### src/rtl/al422_frame_writer_if.sv
// ---------------------------------------------------------------------------
// al422_frame_writer_if
//
// Pixel stream between the frame source and the AL422 frame writer.
//   pix_data  : RGB555 word {1'b0, B[4:0], G[4:0], R[4:0]}
//   pix_valid : pix_data holds a pixel
//   pix_ready : writer accepts the pixel on cycles with pix_valid & pix_ready
//
// Modports:
//   master : pixel source (drives pix_data / pix_valid)
//   slave  : frame writer (drives pix_ready)
// ---------------------------------------------------------------------------
interface al422_frame_writer_if;
    logic [15:0] pix_data;
    logic        pix_valid;
    logic        pix_ready;

    modport master (
        output pix_data,
        output pix_valid,
        input  pix_ready
    );

    modport slave (
        input  pix_data,
        input  pix_valid,
        output pix_ready
    );
endinterface

### src/rtl/al422_frame_writer.sv
// ---------------------------------------------------------------------------
// al422_frame_writer
//
// Writes one frame of RGB555 pixels into an AL422 field FIFO, two bytes per
// pixel, low byte first. Each frame starts with a write-pointer reset (WRST,
// with WCK toggling so the AL422 actually sees the reset) and ends with a
// one-cycle frame_done strobe. WCK, /WE and /WRST are all generated from
// in_clk and every output comes straight from a register.
//
// Parameters:
//   FRAME_PIXELS : pixels per frame, 1..65535
//   WRST_CYCLES  : in_clk cycles that fifo_wrst_n is held low, >= 2
//
// Ports:
//   in_clk       : system clock, rising edge
//   in_rst       : synchronous active-high reset
//   frame_start  : one-cycle frame request, honoured only when idle
//   pix          : pixel stream (slave side: pix_data, pix_valid, pix_ready)
//   fifo_data    : AL422 DI[7:0]
//   fifo_wck     : AL422 WCK
//   fifo_we_n    : AL422 /WE
//   fifo_wrst_n  : AL422 /WRST
//   busy         : accepted frame_start .. frame_done
//   frame_done   : one-cycle strobe after the last byte's WCK rising edge
//   underrun     : sticky "a pixel was padded" flag for the current frame
//
// Build option:
//   AL422_WRITER_PAD_EN : when defined, a missing pixel after the first one
//   is replaced by 0x0000 so the frame length in cycles never changes, and
//   underrun is raised. When undefined the writer simply stalls and underrun
//   stays 0.
//
// Byte slot timing (WRITE state): ph=0 presents the byte with WCK low and
// /WE low, ph=1 raises WCK and the AL422 latches on that edge. A pixel is two
// slots; the next pixel is taken in the last cycle of the high-byte slot so
// a continuous stream costs exactly 4 cycles per pixel.
// ---------------------------------------------------------------------------
module al422_frame_writer #(
    parameter int FRAME_PIXELS = 2048,
    parameter int WRST_CYCLES  = 4
) (
    input  logic                  in_clk,
    input  logic                  in_rst,
    input  logic                  frame_start,
    al422_frame_writer_if.slave   pix,
    output logic [7:0]            fifo_data,
    output logic                  fifo_wck,
    output logic                  fifo_we_n,
    output logic                  fifo_wrst_n,
    output logic                  busy,
    output logic                  frame_done,
    output logic                  underrun
);

    // -----------------------------------------------------------------------
    // State encoding
    // -----------------------------------------------------------------------
    localparam logic [2:0] ST_IDLE  = 3'd0;
    localparam logic [2:0] ST_WRST  = 3'd1;
    localparam logic [2:0] ST_FETCH = 3'd2;
    localparam logic [2:0] ST_WRITE = 3'd3;
    localparam logic [2:0] ST_DONE  = 3'd4;

    localparam logic [15:0] PIX_LOAD  = 16'(FRAME_PIXELS);
    localparam logic [15:0] WRST_LOAD = 16'(WRST_CYCLES - 1);

    // -----------------------------------------------------------------------
    // Registers and their next values
    // -----------------------------------------------------------------------
    logic [2:0]  state_reg,     state_next;
    logic [15:0] pix_left_reg,  pix_left_next;
    logic [15:0] wrst_cnt_reg,  wrst_cnt_next;
    logic [15:0] pix_reg,       pix_next;
    logic        byte_sel_reg,  byte_sel_next;
    logic        ph_reg,        ph_next;

    logic [7:0]  data_reg,      data_next;
    logic        wck_reg,       wck_next;
    logic        we_n_reg,      we_n_next;
    logic        wrst_n_reg,    wrst_n_next;
    logic        busy_reg,      busy_next;
    logic        done_reg,      done_next;
    logic        underrun_reg,  underrun_next;
    logic        ready_reg,     ready_next;

    // Word to start writing this cycle (real pixel or pad word)
    logic        load_en;
    logic [15:0] load_word;
    logic        handshake;

    assign handshake = pix.pix_valid & ready_reg;

    // -----------------------------------------------------------------------
    // Next-state logic
    // -----------------------------------------------------------------------
    always_comb begin
        state_next    = state_reg;
        pix_left_next = pix_left_reg;
        wrst_cnt_next = wrst_cnt_reg;
        pix_next      = pix_reg;
        byte_sel_next = byte_sel_reg;
        ph_next       = ph_reg;
        data_next     = data_reg;
        wck_next      = wck_reg;
        we_n_next     = we_n_reg;
        wrst_n_next   = wrst_n_reg;
        busy_next     = busy_reg;
        done_next     = 1'b0;
        underrun_next = underrun_reg;
        ready_next    = ready_reg;
        load_en       = 1'b0;
        load_word     = 16'h0000;

        case (state_reg)
            ST_IDLE: begin
                if (frame_start) begin
                    state_next    = ST_WRST;
                    pix_left_next = PIX_LOAD;
                    wrst_cnt_next = WRST_LOAD;
                    underrun_next = 1'b0;
                    busy_next     = 1'b1;
                    wrst_n_next   = 1'b0;
                    wck_next      = 1'b0;
                    we_n_next     = 1'b1;
                    ready_next    = 1'b0;
                end
            end

            ST_WRST: begin
                // The AL422 only samples /WRST on WCK edges, so keep WCK
                // running for the whole reset window.
                wck_next = ~wck_reg;
                if (wrst_cnt_reg == 16'd0) begin
                    state_next  = ST_FETCH;
                    wrst_n_next = 1'b1;
                    wck_next    = 1'b0;
                    we_n_next   = 1'b1;
                    ready_next  = 1'b1;
                end else begin
                    wrst_cnt_next = wrst_cnt_reg - 16'd1;
                end
            end

            ST_FETCH: begin
                wck_next  = 1'b0;
                we_n_next = 1'b1;
                if (handshake) begin
                    load_en   = 1'b1;
                    load_word = pix.pix_data;
                end
`ifdef AL422_WRITER_PAD_EN
                // Only the first pixel of a frame may wait; any later gap
                // is filled so the frame keeps its nominal length.
                else if (pix_left_reg != PIX_LOAD) begin
                    load_en       = 1'b1;
                    underrun_next = 1'b1;
                end
`endif
            end

            ST_WRITE: begin
                if (!ph_reg) begin
                    // Second half of the slot: rising WCK edge.
                    wck_next = 1'b1;
                    ph_next  = 1'b1;
                    // Open the pixel port for the last cycle of the high
                    // byte so the next word follows without a gap.
                    if (byte_sel_reg) begin
                        ready_next = (pix_left_reg != 16'd0);
                    end
                end else if (!byte_sel_reg) begin
                    // Low byte latched; present the high byte.
                    data_next     = pix_reg[15:8];
                    wck_next      = 1'b0;
                    ph_next       = 1'b0;
                    byte_sel_next = 1'b1;
                end else begin
                    // End of the high-byte slot.
                    wck_next   = 1'b0;
                    ready_next = 1'b0;
                    if (pix_left_reg == 16'd0) begin
                        state_next = ST_DONE;
                        we_n_next  = 1'b1;
                        done_next  = 1'b1;
                        busy_next  = 1'b0;
                    end else if (handshake) begin
                        load_en   = 1'b1;
                        load_word = pix.pix_data;
                    end
`ifdef AL422_WRITER_PAD_EN
                    else begin
                        load_en       = 1'b1;
                        underrun_next = 1'b1;
                    end
`else
                    else begin
                        state_next = ST_FETCH;
                        we_n_next  = 1'b1;
                        ready_next = 1'b1;
                    end
`endif
                end
            end

            ST_DONE: begin
                state_next = ST_IDLE;
                we_n_next  = 1'b1;
            end

            default: begin
                state_next = ST_IDLE;
            end
        endcase

        // Common pixel-load action: start the low-byte slot of load_word.
        if (load_en) begin
            state_next    = ST_WRITE;
            pix_next      = load_word;
            pix_left_next = (pix_left_reg != 16'd0) ? (pix_left_reg - 16'd1) : 16'd0;
            byte_sel_next = 1'b0;
            ph_next       = 1'b0;
            data_next     = load_word[7:0];
            wck_next      = 1'b0;
            we_n_next     = 1'b0;
            ready_next    = 1'b0;
        end
    end

    // -----------------------------------------------------------------------
    // State registers
    // -----------------------------------------------------------------------
    always_ff @(posedge in_clk) begin
        if (in_rst) begin
            state_reg    <= ST_IDLE;
            pix_left_reg <= 16'd0;
            wrst_cnt_reg <= 16'd0;
            pix_reg      <= 16'h0000;
            byte_sel_reg <= 1'b0;
            ph_reg       <= 1'b0;
            data_reg     <= 8'h00;
            wck_reg      <= 1'b0;
            we_n_reg     <= 1'b1;
            wrst_n_reg   <= 1'b1;
            busy_reg     <= 1'b0;
            done_reg     <= 1'b0;
            underrun_reg <= 1'b0;
            ready_reg    <= 1'b0;
        end else begin
            state_reg    <= state_next;
            pix_left_reg <= pix_left_next;
            wrst_cnt_reg <= wrst_cnt_next;
            pix_reg      <= pix_next;
            byte_sel_reg <= byte_sel_next;
            ph_reg       <= ph_next;
            data_reg     <= data_next;
            wck_reg      <= wck_next;
            we_n_reg     <= we_n_next;
            wrst_n_reg   <= wrst_n_next;
            busy_reg     <= busy_next;
            done_reg     <= done_next;
            underrun_reg <= underrun_next;
            ready_reg    <= ready_next;
        end
    end

    // -----------------------------------------------------------------------
    // Outputs
    // -----------------------------------------------------------------------
    assign fifo_data     = data_reg;
    assign fifo_wck      = wck_reg;
    assign fifo_we_n     = we_n_reg;
    assign fifo_wrst_n   = wrst_n_reg;
    assign busy          = busy_reg;
    assign frame_done    = done_reg;
    assign underrun      = underrun_reg;
    assign pix.pix_ready = ready_reg;

endmodule

### src/flat_wrapper.sv
// flat-port wrapper written by rule: the top's interface ports become plain ports
module al422_frame_writer_flat 
#(
    parameter int FRAME_PIXELS = 2048,
    parameter int WRST_CYCLES  = 4
)
  (in_clk, in_rst, frame_start, fifo_data, fifo_wck, fifo_we_n, fifo_wrst_n, busy, frame_done, underrun, pix_pix_data, pix_pix_valid, pix_pix_ready);
  al422_frame_writer_if pix_i ();
  input  logic in_clk;
  input  logic in_rst;
  input  logic frame_start;
  output logic [7:0] fifo_data;
  output logic fifo_wck;
  output logic fifo_we_n;
  output logic fifo_wrst_n;
  output logic busy;
  output logic frame_done;
  output logic underrun;
  input wire logic [$bits(pix_i.pix_data)-1:0] pix_pix_data;
  input wire logic [$bits(pix_i.pix_valid)-1:0] pix_pix_valid;
  output wire logic [$bits(pix_i.pix_ready)-1:0] pix_pix_ready;
  assign pix_i.pix_data = pix_pix_data;
  assign pix_i.pix_valid = pix_pix_valid;
  assign pix_pix_ready = pix_i.pix_ready;
  al422_frame_writer #(.FRAME_PIXELS(FRAME_PIXELS), .WRST_CYCLES(WRST_CYCLES)) u_core (.in_clk(in_clk), .in_rst(in_rst), .frame_start(frame_start), .pix(pix_i), .fifo_data(fifo_data), .fifo_wck(fifo_wck), .fifo_we_n(fifo_we_n), .fifo_wrst_n(fifo_wrst_n), .busy(busy), .frame_done(frame_done), .underrun(underrun));
endmodule
### config.mk
export PLATFORM = ihp-sg13g2
export DESIGN_NAME = al422_frame_writer_flat
export DESIGN_NICKNAME = d
export VERILOG_FILES = /design/src/rtl/al422_frame_writer_if.sv /design/src/rtl/al422_frame_writer.sv /design/src/flat_wrapper.sv
export SDC_FILE = /design/constraint.sdc
export NUM_CORES = 1
export LEC_CHECK = 0
export ABC_AREA = 1
export BUFFER_PORTS_ARGS = -buffer_cell sg13g2_buf_2
export CAP_MARGIN = 0
export CORE_MARGIN = 20
export CORE_UTILIZATION = 45
export DETAILED_ROUTE_END_ITERATION = 6
export GPL_ROUTABILITY_DRIVEN = 0
export PLACE_DENSITY = 0.74
export SKIP_LAST_GASP = 1
export SLEW_MARGIN = 25
export SYNTH_ARGS = -nofsm -noshare
export SYNTH_HDL_FRONTEND = slang
export SYNTH_SLANG_ARGS = --single-unit
export TNS_END_PERCENT = 100
### constraint.sdc
create_clock -name in_clk -period 2.7 [get_ports in_clk]
set_input_delay 0.27 -clock in_clk [delete_from_list [all_inputs] [get_ports in_clk]]
set_output_delay 0.27 -clock in_clk [all_outputs]
set_load 0.005 [all_outputs]
---- After elaboration in Yosys (flattened, before gate mapping) ----
Cells that the tools add are included.
storage, ports and cells
  register bits after elaboration ......... 67
  input bits .............................. 20
operators by class
  $add $sub $neg .......................... 2
  equality and inequality tests ........... 18
  muxes and demuxes ....................... 55
  bitwise operators ....................... 6
  reduce and logical (&&, ||, !) cells .... 27
operator list
  cell                     count
  $mux W16                 10
  $pmux W16 S2             2
  $logic_not A16 Y1        2
  $mux W8                  4
  $sub A16 B1 Y16 const B  2
  $mux W1                  25
  $mux W3                  6
  $reduce_and A6 Y1        3
  $reduce_bool A16 Y1      1
  $pmux W3 S4              1
  $reduce_bool A2 Y1       6
  $ne A2 B1 Y1 const B     5
  $ne A3 B1 Y1 const B     3
  $reduce_and A3 Y1        3
  $pmux W1 S4              2
  $eq A3 B2 Y1 const B     2
  $ne A2 B2 Y1 const B     3
  $pmux W1 S2              3
  $reduce_and A2 Y1        3
  $not A1 Y1               5
  $reduce_and A5 Y1        1
  $reduce_bool A5 Y1       1
  $ne A4 B3 Y1 const B     1
  $reduce_and A4 Y1        1
  other kinds (12)         13

---- Depth between registers and ports, before layout ----
Gate-level depths: netlist of run 1.
  depth in word-level cells ............... 8
  depth in mapped cells ................... 16
  gate-level depth less buffers ........... 15

---- Worst setup path after synthesis of run 1 ----
OpenSTA, ideal clock, no wires.
  path type ............................... reg2reg
  start point ............................. register u_core.pix_left_reg[0]
  end point ............................... register u_core.pix_left_reg[14]
  library setup time ...................... 0.126 ns
  arrival ................................. 1.824 ns
  path slack .............................. 0.750 ns
  cell stages (with the launch flop) ...... 16
  path buffers ............................ 2
  path through ............................ dfrbpq_1 -> nor2_2 -> nand3_1 -> nor3_2 -> nand3_1 -> nor3_2 -> nand3_1 -> nor3_2 -> nand3_1 -> buf_4 -> nand3_1 -> nand2_2 -> nand2_2 -> buf_8 -> nand3_1 -> a21oi_1
on the way
  longest elaborated chain between the ends .. 7
  elaborated cells on any way between the ends .. 12
RTL lines
  element                              RTL line                   RTL
  from (decl)                          al422_frame_writer.sv:71   logic [15:0] pix_left_reg, pix_left_next;
  from (signal assigned)               al422_frame_writer.sv:250  pix_left_reg <= pix_left_next;
  $logic_not A16 Y1                    al422_frame_writer.sv:181  if (pix_left_reg == 16'd0) begin
  $mux W1                              al422_frame_writer.sv:181
  $mux W1                              al422_frame_writer.sv:171  end else if (!byte_sel_reg) begin
  $mux W1                              al422_frame_writer.sv:162  if (!ph_reg) begin
  $pmux W1 S2                          al422_frame_writer.sv:114  case (state_reg)
  $reduce_bool A2 Y1 (no source line)  -
  $reduce_and A2 Y1 (no source line)   -
Several ways; a longest one is shown, not always the timed one.
A chain may end at the register's enable or synchronous reset.

---- Final worst setup path of run 1 ----
  start point ............................. register u_core.pix_left_reg[0]
  end point ............................... register u_core.pix_reg[12]
on the way
  longest elaborated chain between the ends .. 5
  elaborated cells on any way between the ends .. 9
RTL lines
  element                                             RTL line                   RTL
  $logic_not A16 Y1 *                                 al422_frame_writer.sv:181
  $mux W16 / $mux W1 (equally long branches)          al422_frame_writer.sv:181
  $mux W16 / $mux W1 (equally long branches)          al422_frame_writer.sv:171
  $mux W16 / $mux W1 (equally long branches)          al422_frame_writer.sv:162
  $pmux W16 S2 / $pmux W1 S2 (equally long branches)  al422_frame_writer.sv:114
  to (signal assigned)                                al422_frame_writer.sv:252  pix_reg <= pix_next;
  to (decl)                                           al422_frame_writer.sv:73   logic [15:0] pix_reg, pix_next;
Every way passes the cells marked *; elsewhere a longest branch is shown, timed or not.

==> results of run 1 <==
Yosys cell counts:
| master | count | area share |
|---|---|---|
| nand2_1 | 60 | 0.072 |
| dfrbpq_1 | 59 | 0.48 |
| a21oi_1 | 56 | 0.084 |
| inv_1 | 50 | 0.045 |
| nor2_1 | 37 | 0.045 |
| nand3_1 | 25 | 0.038 |
| nand4_1 | 23 | 0.042 |
| o21ai_1 | 21 | 0.032 |
| nor2b_1 | 13 | 0.020 |
| buf_1 | 11 | 0.013 |
| nand2b_1 | 11 | 0.017 |
| xnor2_1 | 9 | 0.022 |
| nor3_1 | 6 | 0.0090 |
| and2_1 | 5 | 0.0075 |
| buf_2 | 5 | 0.0075 |
| nand2_2 | 5 | 0.0090 |
| a21o_1 | 4 | 0.0084 |
| nor3_2 | 4 | 0.011 |
| nand3b_1 | 3 | 0.0063 |
| nor2_2 | 3 | 0.0054 |
| buf_4 | 2 | 0.0048 |
| nor2b_2 | 2 | 0.0042 |
| nor4_1 | 2 | 0.0036 |
| a221oi_1 | 1 | 0.0024 |
| a22oi_1 | 1 | 0.0018 |
| and3_1 | 1 | 0.0021 |
| buf_8 | 1 | 0.0039 |
| inv_2 | 1 | 0.0012 |
| nand2b_2 | 1 | 0.0024 |
| tiehi | 1 | 0.0012 |
| tielo | 1 | 0.0012 |
power breakdown:
group          switching, mW  internal [mW]
clock network          0.250          0.451
registers             0.0584           1.35
logic                  0.444          0.265
total                  0.753           2.07
stage by stage:
stage	total power, mW	instances	utilization
global route	2.979	548	0.5714
finish	2.822	548	0.5714
CTS	2.827	547	0.5704
global placement	2.092	525	0.5372
floorplan	1.933	482	-
detailed placement	2.113	525	0.5372
worst max path at each step:
| stage | slack (ns) | cells after the start | to | from |
|---|---|---|---|---|
| after floorplan | 0.75 | 15 | u_core.pix_left_reg[14]$_SDFFE_PP0P_ | u_core.pix_left_reg[0]$_SDFFE_PP0P_ |
| after global placement | 0.48 | 14 | u_core.pix_reg[12]$_SDFFE_PP0P_ | u_core.pix_left_reg[0]$_SDFFE_PP0P_ |
| after detailed placement | 0.27 | 14 | u_core.pix_reg[11]$_SDFFE_PP0P_ | u_core.pix_left_reg[0]$_SDFFE_PP0P_ |
| after CTS | 0.27 | 14 | u_core.pix_reg[10]$_SDFFE_PP0P_ | u_core.pix_left_reg[0]$_SDFFE_PP0P_ |
| after global routing | 0.03 | 14 | u_core.pix_reg[11]$_SDFFE_PP0P_ | u_core.pix_left_reg[0]$_SDFFE_PP0P_ |
| final | 0.25 | 14 | u_core.pix_reg[12]$_SDFFE_PP0P_ | u_core.pix_left_reg[0]$_SDFFE_PP0P_ |
area by class of cell:
cell class / count / area, sq um / area share
clock buffers: 17 / 391.9 / 0.05431
clock inverters: 5 / 27.22 / 0.003772
inverters: 51 / 279.4 / 0.03872
multi-input cells: 293 / 2673 / 0.3704
flip-flops and latches: 59 / 2890 / 0.4006
tie cells: 60 / 435.5 / 0.06035
repair buffers: 63 / 518.9 / 0.07191
cells by family (layout without fill, tap and decap cells):
family	Yosys count	count (layout)	share of synthesized area
simple gates	201	201	0.2924
compound gates	83	83	0.1285
buf+inv	70	136	0.07581
flops	59	59	0.4792
xor+xnor	9	9	0.02166
other cells	2	60	0.002407
worst max-delay path, delay by kind of cell, from the launching register on:
| family | cells | cell delay, ns |
|---|---|---|
| flops | 1 | 0.20 |
| compound gates | 1 | 0.06 |
| simple gates | 11 | 1.76 |
| buf+inv | 2 | 0.32 |
metal layers:
metal | GRT usage | part of all wire | vias up
Metal5 | 0 | 0 | -
Metal4 | 0 | 0.012 | 0
Metal3 | 0.09971 | 0.46 | 24
Metal2 | 0.1476 | 0.53 | 1298
Metal1 | - | - | 1625
what timing repair did:
item                                    in CTS  in global routing
setup buffers                                0                  1
resized for setup                            0                  1
hold buffers                                 0                  0
endpoints found under the setup margin       0                 13
==> results.ini, run 1 <==
[outcome]
status = complete, but fails checks
violations = fanout limit

[clock_tree]
clkSinkCount = 59
cts_root_buf = buf_4
clock_path_buffers = 2
clock_latency_ns = 0.33
cts_tree = built
cts_buffers = 17
h-tree-depth = 4
clkTransAtPathRegs_ns = 0.03

[critical_path]
r2r-start = u_core.pix_left_reg[0]$_SDFFE_PP0P_
crit_top_cell = nand3_1
crit_path_max_incr_delay_ns = 0.23
cp-start-kind = flop
reg2regPathDepth = 14
r2r_setup_slack_ns = 0.25
critical_path_class = flop to flop
cp-end-kind = flop
worstPathMaxFanout = 8
crit_chain = nor2_2, nand3_1, nor3_2, nand3_1, nor3_2, nand3_1, nor3_2, nand3_1, nand4_1, nand2_2, buf_1, buf_1, nand2_1, a21oi_1
r2r_end = u_core.pix_reg[12]$_SDFFE_PP0P_
worstPathRequired_ns = 2.91
slowest_stage = nand3_1
arrival_ns = 2.66

[route]
antenna_left = 0
dr_wl_metal3_mm = 4.706
drtIter0Drc = 129
via_per_inst = 5.378
wl_per_cell_microns = 18.58
wl_metal4_microns = 120
vias = 2947
drc = 0
postRouteWirelength_mm = 10.18
drt-metal2-wl_mm = 5.355
drtPass1Iterations = 4

[global_route]
antenna_found_initial = 0
grt_pass1_wl_mm = 16.73
grt_pass1_vias = 3008
grt_usage = 0.06044
grt_max_degree = 17
gr-total-overflow = 0

[yosys]
ys_ff_latch = 59
yosysWarnings = 1
syn_area_per_cell_sq_um = 14.22
synthDistinctLibCells = 31
synthesis.area_sq_um = 6031
syn_inst = 424
yosysSeqAreaShare = 0.4792

[finish]
final_nets = 565
diodes = 0
final_cell_mix = nand2_1, dfrbpq_1, tiehi
n_fill_cell = 740
post-route-cell-area_sq_um = 7216
area_delta_synth_final_pct = 19.65
final_common_cell = nand2_1
drive_gt1_frac = 0.1241

[floorplanning]
tap_cells = 0
die_w_microns = 155.8
fp.coreArea_sq_um = 12630
die_h_microns = 155.8
start_util = 0.4776
rows = 29
fp.dieArea_sq_um = 24260
io_pins = 35

[hold_path]
worstHoldEndpoint = u_core.pix_reg[13]$_SDFFE_PP0P_
min_path_type = input pin to flop
worstHoldStart = pix_pix_data[13]
min_path_cells = 3

[timing]
period_share = 0.9056
worst_slew_pin_slew_ns = 0.4300
post-route-min-period_ns = 2.445
hold_violations = 0
finalMaxSlewViolations = 0
whs_ns = 0.1197
rsz0062_at_grt = false
fin_ws_ns = 0.2548
setup_viol = 0
drv_fanout = 1
setup-tns-final_ns = 0
fmax_ghz = 0.4090
fin_skew_ns = 0.007408
relSlewSlack = 0.8285

[placement]
io_buffers = 33
dp_slack_ns = 0.2736
placed_area_sq_um = 6784
hpwlAfterDp_mm = 7.943

[pwr]
leakagePower_nw = 363.8
p_per_area_nw_per_um2 = 391.0
ir_drop_mv = 4.282

[run]
max_cap_violations = 0

Note: power is estimated with default switching activity, not from simulation.
==> run 2: changes to the inputs <==
--- a/config.mk
+++ b/config.mk
@@ -13,6 +13,7 @@
 export DETAILED_ROUTE_END_ITERATION = 6
 export GPL_ROUTABILITY_DRIVEN = 0
 export PLACE_DENSITY = 0.74
+export SETUP_SLACK_MARGIN = 0.3
 export SKIP_LAST_GASP = 1
 export SLEW_MARGIN = 25
 export SYNTH_ARGS = -nofsm -noshare
==> results.ini, run 2 (synthesis results as in run 1) <==
[run]
max_cap_violations = 0

[timing]
finalMaxSlewViolations = 0
rsz0062_at_grt = false
setup_viol = 0
drv_fanout = 1
fin_skew_ns = 0.01336
period_share = 0.8072
worst_slew_pin_slew_ns = 0.3117
relSlewSlack = 0.8757
setup-tns-final_ns = 0
hold_violations = 0
post-route-min-period_ns = 2.179
fmax_ghz = 0.4588

[pwr]
p_per_area_nw_per_um2 = 390.9
ir_drop_mv = 4.235
leakagePower_nw = 359.7
power_mw = 2.857

[route]
drc = 0
antenna_left = 0
via_per_inst = 5.336
wl_per_cell_microns = 18.47
drtPass1Iterations = 6
postRouteWirelength_mm = 10.32
vias = 2983
drtIter0Drc = 153

[clock_tree]
cts_buffers = 17
cts_root_buf = buf_4
clock_latency_ns = 0.33
clkSinkCount = 59
h-tree-depth = 4
clock_path_buffers = 2
cts_tree = built
clkTransAtPathRegs_ns = 0.03

[finish]
final_cell_mix = nand2_1, dfrbpq_1, tiehi
final_common_cell = nand2_1
drive_gt1_frac = 0.1270
diodes = 0
n_fill_cell = 731
area_delta_synth_final_pct = 21.18
final_nets = 576

[global_route]
grt.metal2_usage = 0.1476
gr-max-usage-layer = Metal2
antenna_found_initial = 0
gr-total-overflow = 0
grt_pass1_wl_mm = 16.74
grt_pass1_vias = 3012
grtUsagemetal3 = 0.09985
grt_max_degree = 17
grt_usage = 0.06049
metal4_usage = 0

[placement]
io_buffers = 33
hpwlAfterDp_mm = 7.943

[critical_path]
critPathBufInv = 3
critical_path_class = flop to flop
worstPathRequired_ns = 2.90
r2r-start = u_core.wrst_cnt_reg[2]$_SDFFE_PP0P_
crit_family = simple AND/OR/NAND/NOR gates
cp-end-kind = flop
worstPathMaxFanout = 7
arrival_ns = 2.38
cp-start-kind = flop
crit_path_start = u_core.wrst_cnt_reg[2]$_SDFFE_PP0P_
slowest_stage = dfrbpq_1
crit_path_max_incr_delay_ns = 0.20
crit_top_cell = nor2_2
crit_chain = nor3_2, nand4_1, buf_2, nor2_2, nand3b_1, nor2_2, nand2b_2, nor2_2, nand2b_2, nor2_2, nand3b_1, nor2b_2, nor2_2, inv_2, buf_1, nor2b_1, nor3_1

[hold_path]
worstHoldStart = pix_pix_data[13]
min_path_type = input pin to flop

[floorplanning]
tap_cells = 0
io_pins = 35
fp.dieArea_sq_um = 24260
start_util = 0.4776
rows = 29
die_h_microns = 155.8
die_w_microns = 155.8
fp.coreArea_sq_um = 12630

[outcome]
status = complete, but fails checks
violations = fanout limit

-- run 2: cell types whose count changed in the layout (fill, tap and decap cells not counted) --
cell      delta
nand2b_2     +1
buf_1       +11
nor2_1       -2
nand2b_1     -1
nor2_2       +2
-- run 2: power by group --
part,internal (mW),switching [mW],total [mW]
registers,1.35,0.0589,1.41
logic,0.284,0.460,0.745
clock network,0.451,0.249,0.700
-- run 2: layer usage --
layer	wire length [microns]	vias to the layer above
Metal5	0	-
Metal1	-	1651
Metal2	5470	1298
Metal4	109	0
Metal3	4742	34
-- run 2: final timing paths --
check	slack [ns]	end	cells after the start
setup / recovery	0.52	u_core.wrst_cnt_reg[6]$_SDFFE_PP0P_	17
hold / removal	0.12	u_core.pix_reg[13]$_SDFFE_PP0P_	3
setup reg to reg	0.52	u_core.wrst_cnt_reg[6]$_SDFFE_PP0P_	17
hold reg to reg	0.28	u_core.pix_left_reg[15]$_SDFFE_PP0P_	2
-- run 2: per-stage QoR --
stage	instance area, sq um	utilization	std cells	setup WS (ns)	hold slack, ns
6_report	7308	0.5787	559	0.5206	0.1177
5_1_grt	7308	0.5787	559	0.2818	0.09998
4_1_cts	7210	0.5710	548	0.3086	0.1003
3_5_place_dp	6784	0.5372	525	0.2736	0.2781
3_3_place_gp	6784	0.5372	525	0.4805	0.2706
2_1_floorplan	6452	-	482	0.7497	0.2583
-- run 2: worst min-delay path: stages --
cell     delay (ns)
buf_2          0.06
nand2_1        0.04
a21oi_1        0.05
-- run 2: layout make-up --
cell class	instances	area (sq um)	share of cell area
sequential	59	2890	0.3955
tie	60	435.5	0.05958
timing repair buffer	74	598.8	0.08193
clock inverter	5	27.22	0.003724
clock buffer	17	391.9	0.05362
multi-input combinational	293	2685	0.3674
inverter	51	279.4	0.03823
-- run 2: repair_timing --
action | CTS | global route
gates resized for setup | 0 | 4
hold buffers | 0 | 0
endpoints found under the setup margin | 7 | 49
setup buffers | 1 | 11
pin swaps | 1 | 6
==> run 3: changes to the inputs <==
--- a/config.mk
+++ b/config.mk
@@ -12,7 +12,7 @@
 export CORE_UTILIZATION = 45
 export DETAILED_ROUTE_END_ITERATION = 6
 export GPL_ROUTABILITY_DRIVEN = 0
-export PLACE_DENSITY = 0.74
+export PLACE_DENSITY = 0.76
 export SETUP_SLACK_MARGIN = 0.3
 export SKIP_LAST_GASP = 1
 export SLEW_MARGIN = 25
==> constraint.sdc (replaced) <==
create_clock -name in_clk -period 1.8 [get_ports in_clk]
set_input_delay 0.18 -clock in_clk [delete_from_list [all_inputs] [get_ports in_clk]]
set_output_delay 0.18 -clock in_clk [all_outputs]
set_load 0.005 [all_outputs]
==> results.ini, run 3 (synthesis results as in run 1) <==
[critical_path]
crit_path_end = u_core.pix_left_reg[6]$_SDFFE_PP0P_
r2r_setup_slack_ns = -0.27
worstPathMaxFanout = 3
r2r_end = u_core.pix_left_reg[6]$_SDFFE_PP0P_
cp-end-kind = flop
arrival_ns = 2.28
critical_path_class = flop to flop
r2r-start = u_core.pix_left_reg[1]$_SDFFE_PP0P_
crit_path_start = u_core.pix_left_reg[1]$_SDFFE_PP0P_
cp-start-kind = flop
reg2regPathDepth = 21
worstPathRequired_ns = 2.00

[route]
drtIter0Drc = 218
drtPass1Iterations = 5
drc = 0
antenna_left = 0
wl_per_cell_microns = 20.83
postRouteWirelength_mm = 13.71
vias = 3655
via_per_inst = 5.555

[pwr]
power_mw = 5.227
leakagePower_nw = 306.3
ir_drop_mv = 7.218
p_per_area_nw_per_um2 = 588.2

[floorplanning]
fp.dieArea_sq_um = 24260
tap_cells = 0
start_util = 0.4776
die_w_microns = 155.8
io_pins = 35
die_h_microns = 155.8
rows = 29
fp.coreArea_sq_um = 12630

[finish]
final_common_cell = buf_1
drive_gt1_frac = 0.2736
area_delta_synth_final_pct = 47.35
post-route-cell-area_sq_um = 8887
final_nets = 665
diodes = 0
final_cell_mix = buf_1, tiehi, dfrbpq_1

[placement]
placed_area_sq_um = 7112
hpwlAfterDp_mm = 8.329
dp_slack_ns = -0.06377
io_buffers = 33

[timing]
fin_ws_ns = -0.2739
setup_viol = 58
finalMaxSlewViolations = 0
fin_skew_ns = 0.005172
rsz0062_at_grt = true
post-route-min-period_ns = 2.074
fmax_ghz = 0.4822
drv_fanout = 1
worst_slew_pin_slew_ns = 0.2852
period_share = 1.152
hold_violations = 0
relSlewSlack = 0.8863

[outcome]
status = complete, but fails checks
violations = fanout limit, setup timing

[global_route]
grt_pass1_wl_mm = 20.46
grt_max_degree = 17
antenna_found_initial = 0
grt_usage = 0.07395
grt_pass1_vias = 3492
gr-total-overflow = 0

[run]
max_cap_violations = 0

[clock_tree]
cts_tree = built
clock_path_buffers = 2
clkTransAtPathRegs_ns = 0.03
cts_root_buf = buf_4
clock_latency_ns = 0.33
cts_buffers = 17
h-tree-depth = 4
clkSinkCount = 59

[hold_path]
min_path_type = input pin to flop
worstHoldStart = pix_pix_data[9]

-- run 3: cell types whose count changed in the layout (fill, tap and decap cells not counted), sizes merged --
cell,previous run,this run
dlygate4sd3,0,4
buf,91,186
-- run 3: worst max-delay path, stage by stage, from the launching register on --
cell,delay (ns)
dfrbpq_2,0.19
nor2_2,0.08
nand3_1,0.15
nor3_2,0.14
buf_1,0.10
buf_1,0.06
buf_2,0.07
buf_2,0.07
buf_2,0.07
buf_1,0.07
buf_1,0.06
buf_1,0.06
buf_2,0.07
buf_1,0.07
buf_1,0.06
buf_1,0.07
buf_1,0.08
buf_2,0.09
buf_8,0.07
xnor2_1,0.09
nand3_1,0.12
a21oi_2,0.09
-- run 3: how the worst min path moves through the flow --
stage,end,slack (ns),depth (start not counted)
6_report,u_core.pix_reg[9]$_SDFFE_PP0P_,0.02,3
5_1_grt,u_core.pix_reg[9]$_SDFFE_PP0P_,0.003,3
4_1_cts,u_core.pix_reg[11]$_SDFFE_PP0P_,0.007,3
3_5_place_dp,u_core.pix_left_reg[15]$_SDFFE_PP0P_,0.27,2
3_3_place_gp,u_core.pix_left_reg[15]$_SDFFE_PP0P_,0.27,2
2_1_floorplan,u_core.wrst_cnt_reg[15]$_SDFFE_PP0P_,0.26,2
-- run 3: per-stage QoR --
step	hold WS, ns	util	cells	TNS, ns
global route	0.003026	0.7037	658	-17.53
detailed placement	0.2707	0.5632	543	-0.9714
global placement	0.2681	0.5632	543	0
floorplan	0.2582	-	482	-4.879
CTS	0.006993	0.6621	643	-0.1621
finish	0.02407	0.7037	658	-10.07
-- run 3: layout make-up --
type,instances,area [sq um]
clock buffer,27,464.5
clock inverter,5,27.22
fill,557,3741
inverter,51,288.5
multi-input combinational,293,3003
sequential,59,2898
tie,60,435.5
timing repair buffer,163,1771
-- run 3: timing repair --
action	in CTS	in global routing
pin swaps	23	39
endpoints found under the setup margin	59	59
hold buffers	0	4
hold endpoints to repair	0	4
resized for setup	38	63
setup buffers	68	11
-- run 3: report_power, final --
group          internal, mW  switching [mW]  total, mW
clock network         0.739           0.418       1.16
logic                 0.935            1.01       1.95
registers              2.03          0.0925       2.12
-- run 3: metal layers --
metal	track usage	wire length [microns]	up-vias
Metal1	-	-	1844
Metal2	0.1935	7475	1627
Metal5	0	0	-
Metal4	0.002669	978	0
Metal3	0.1100	5253	184
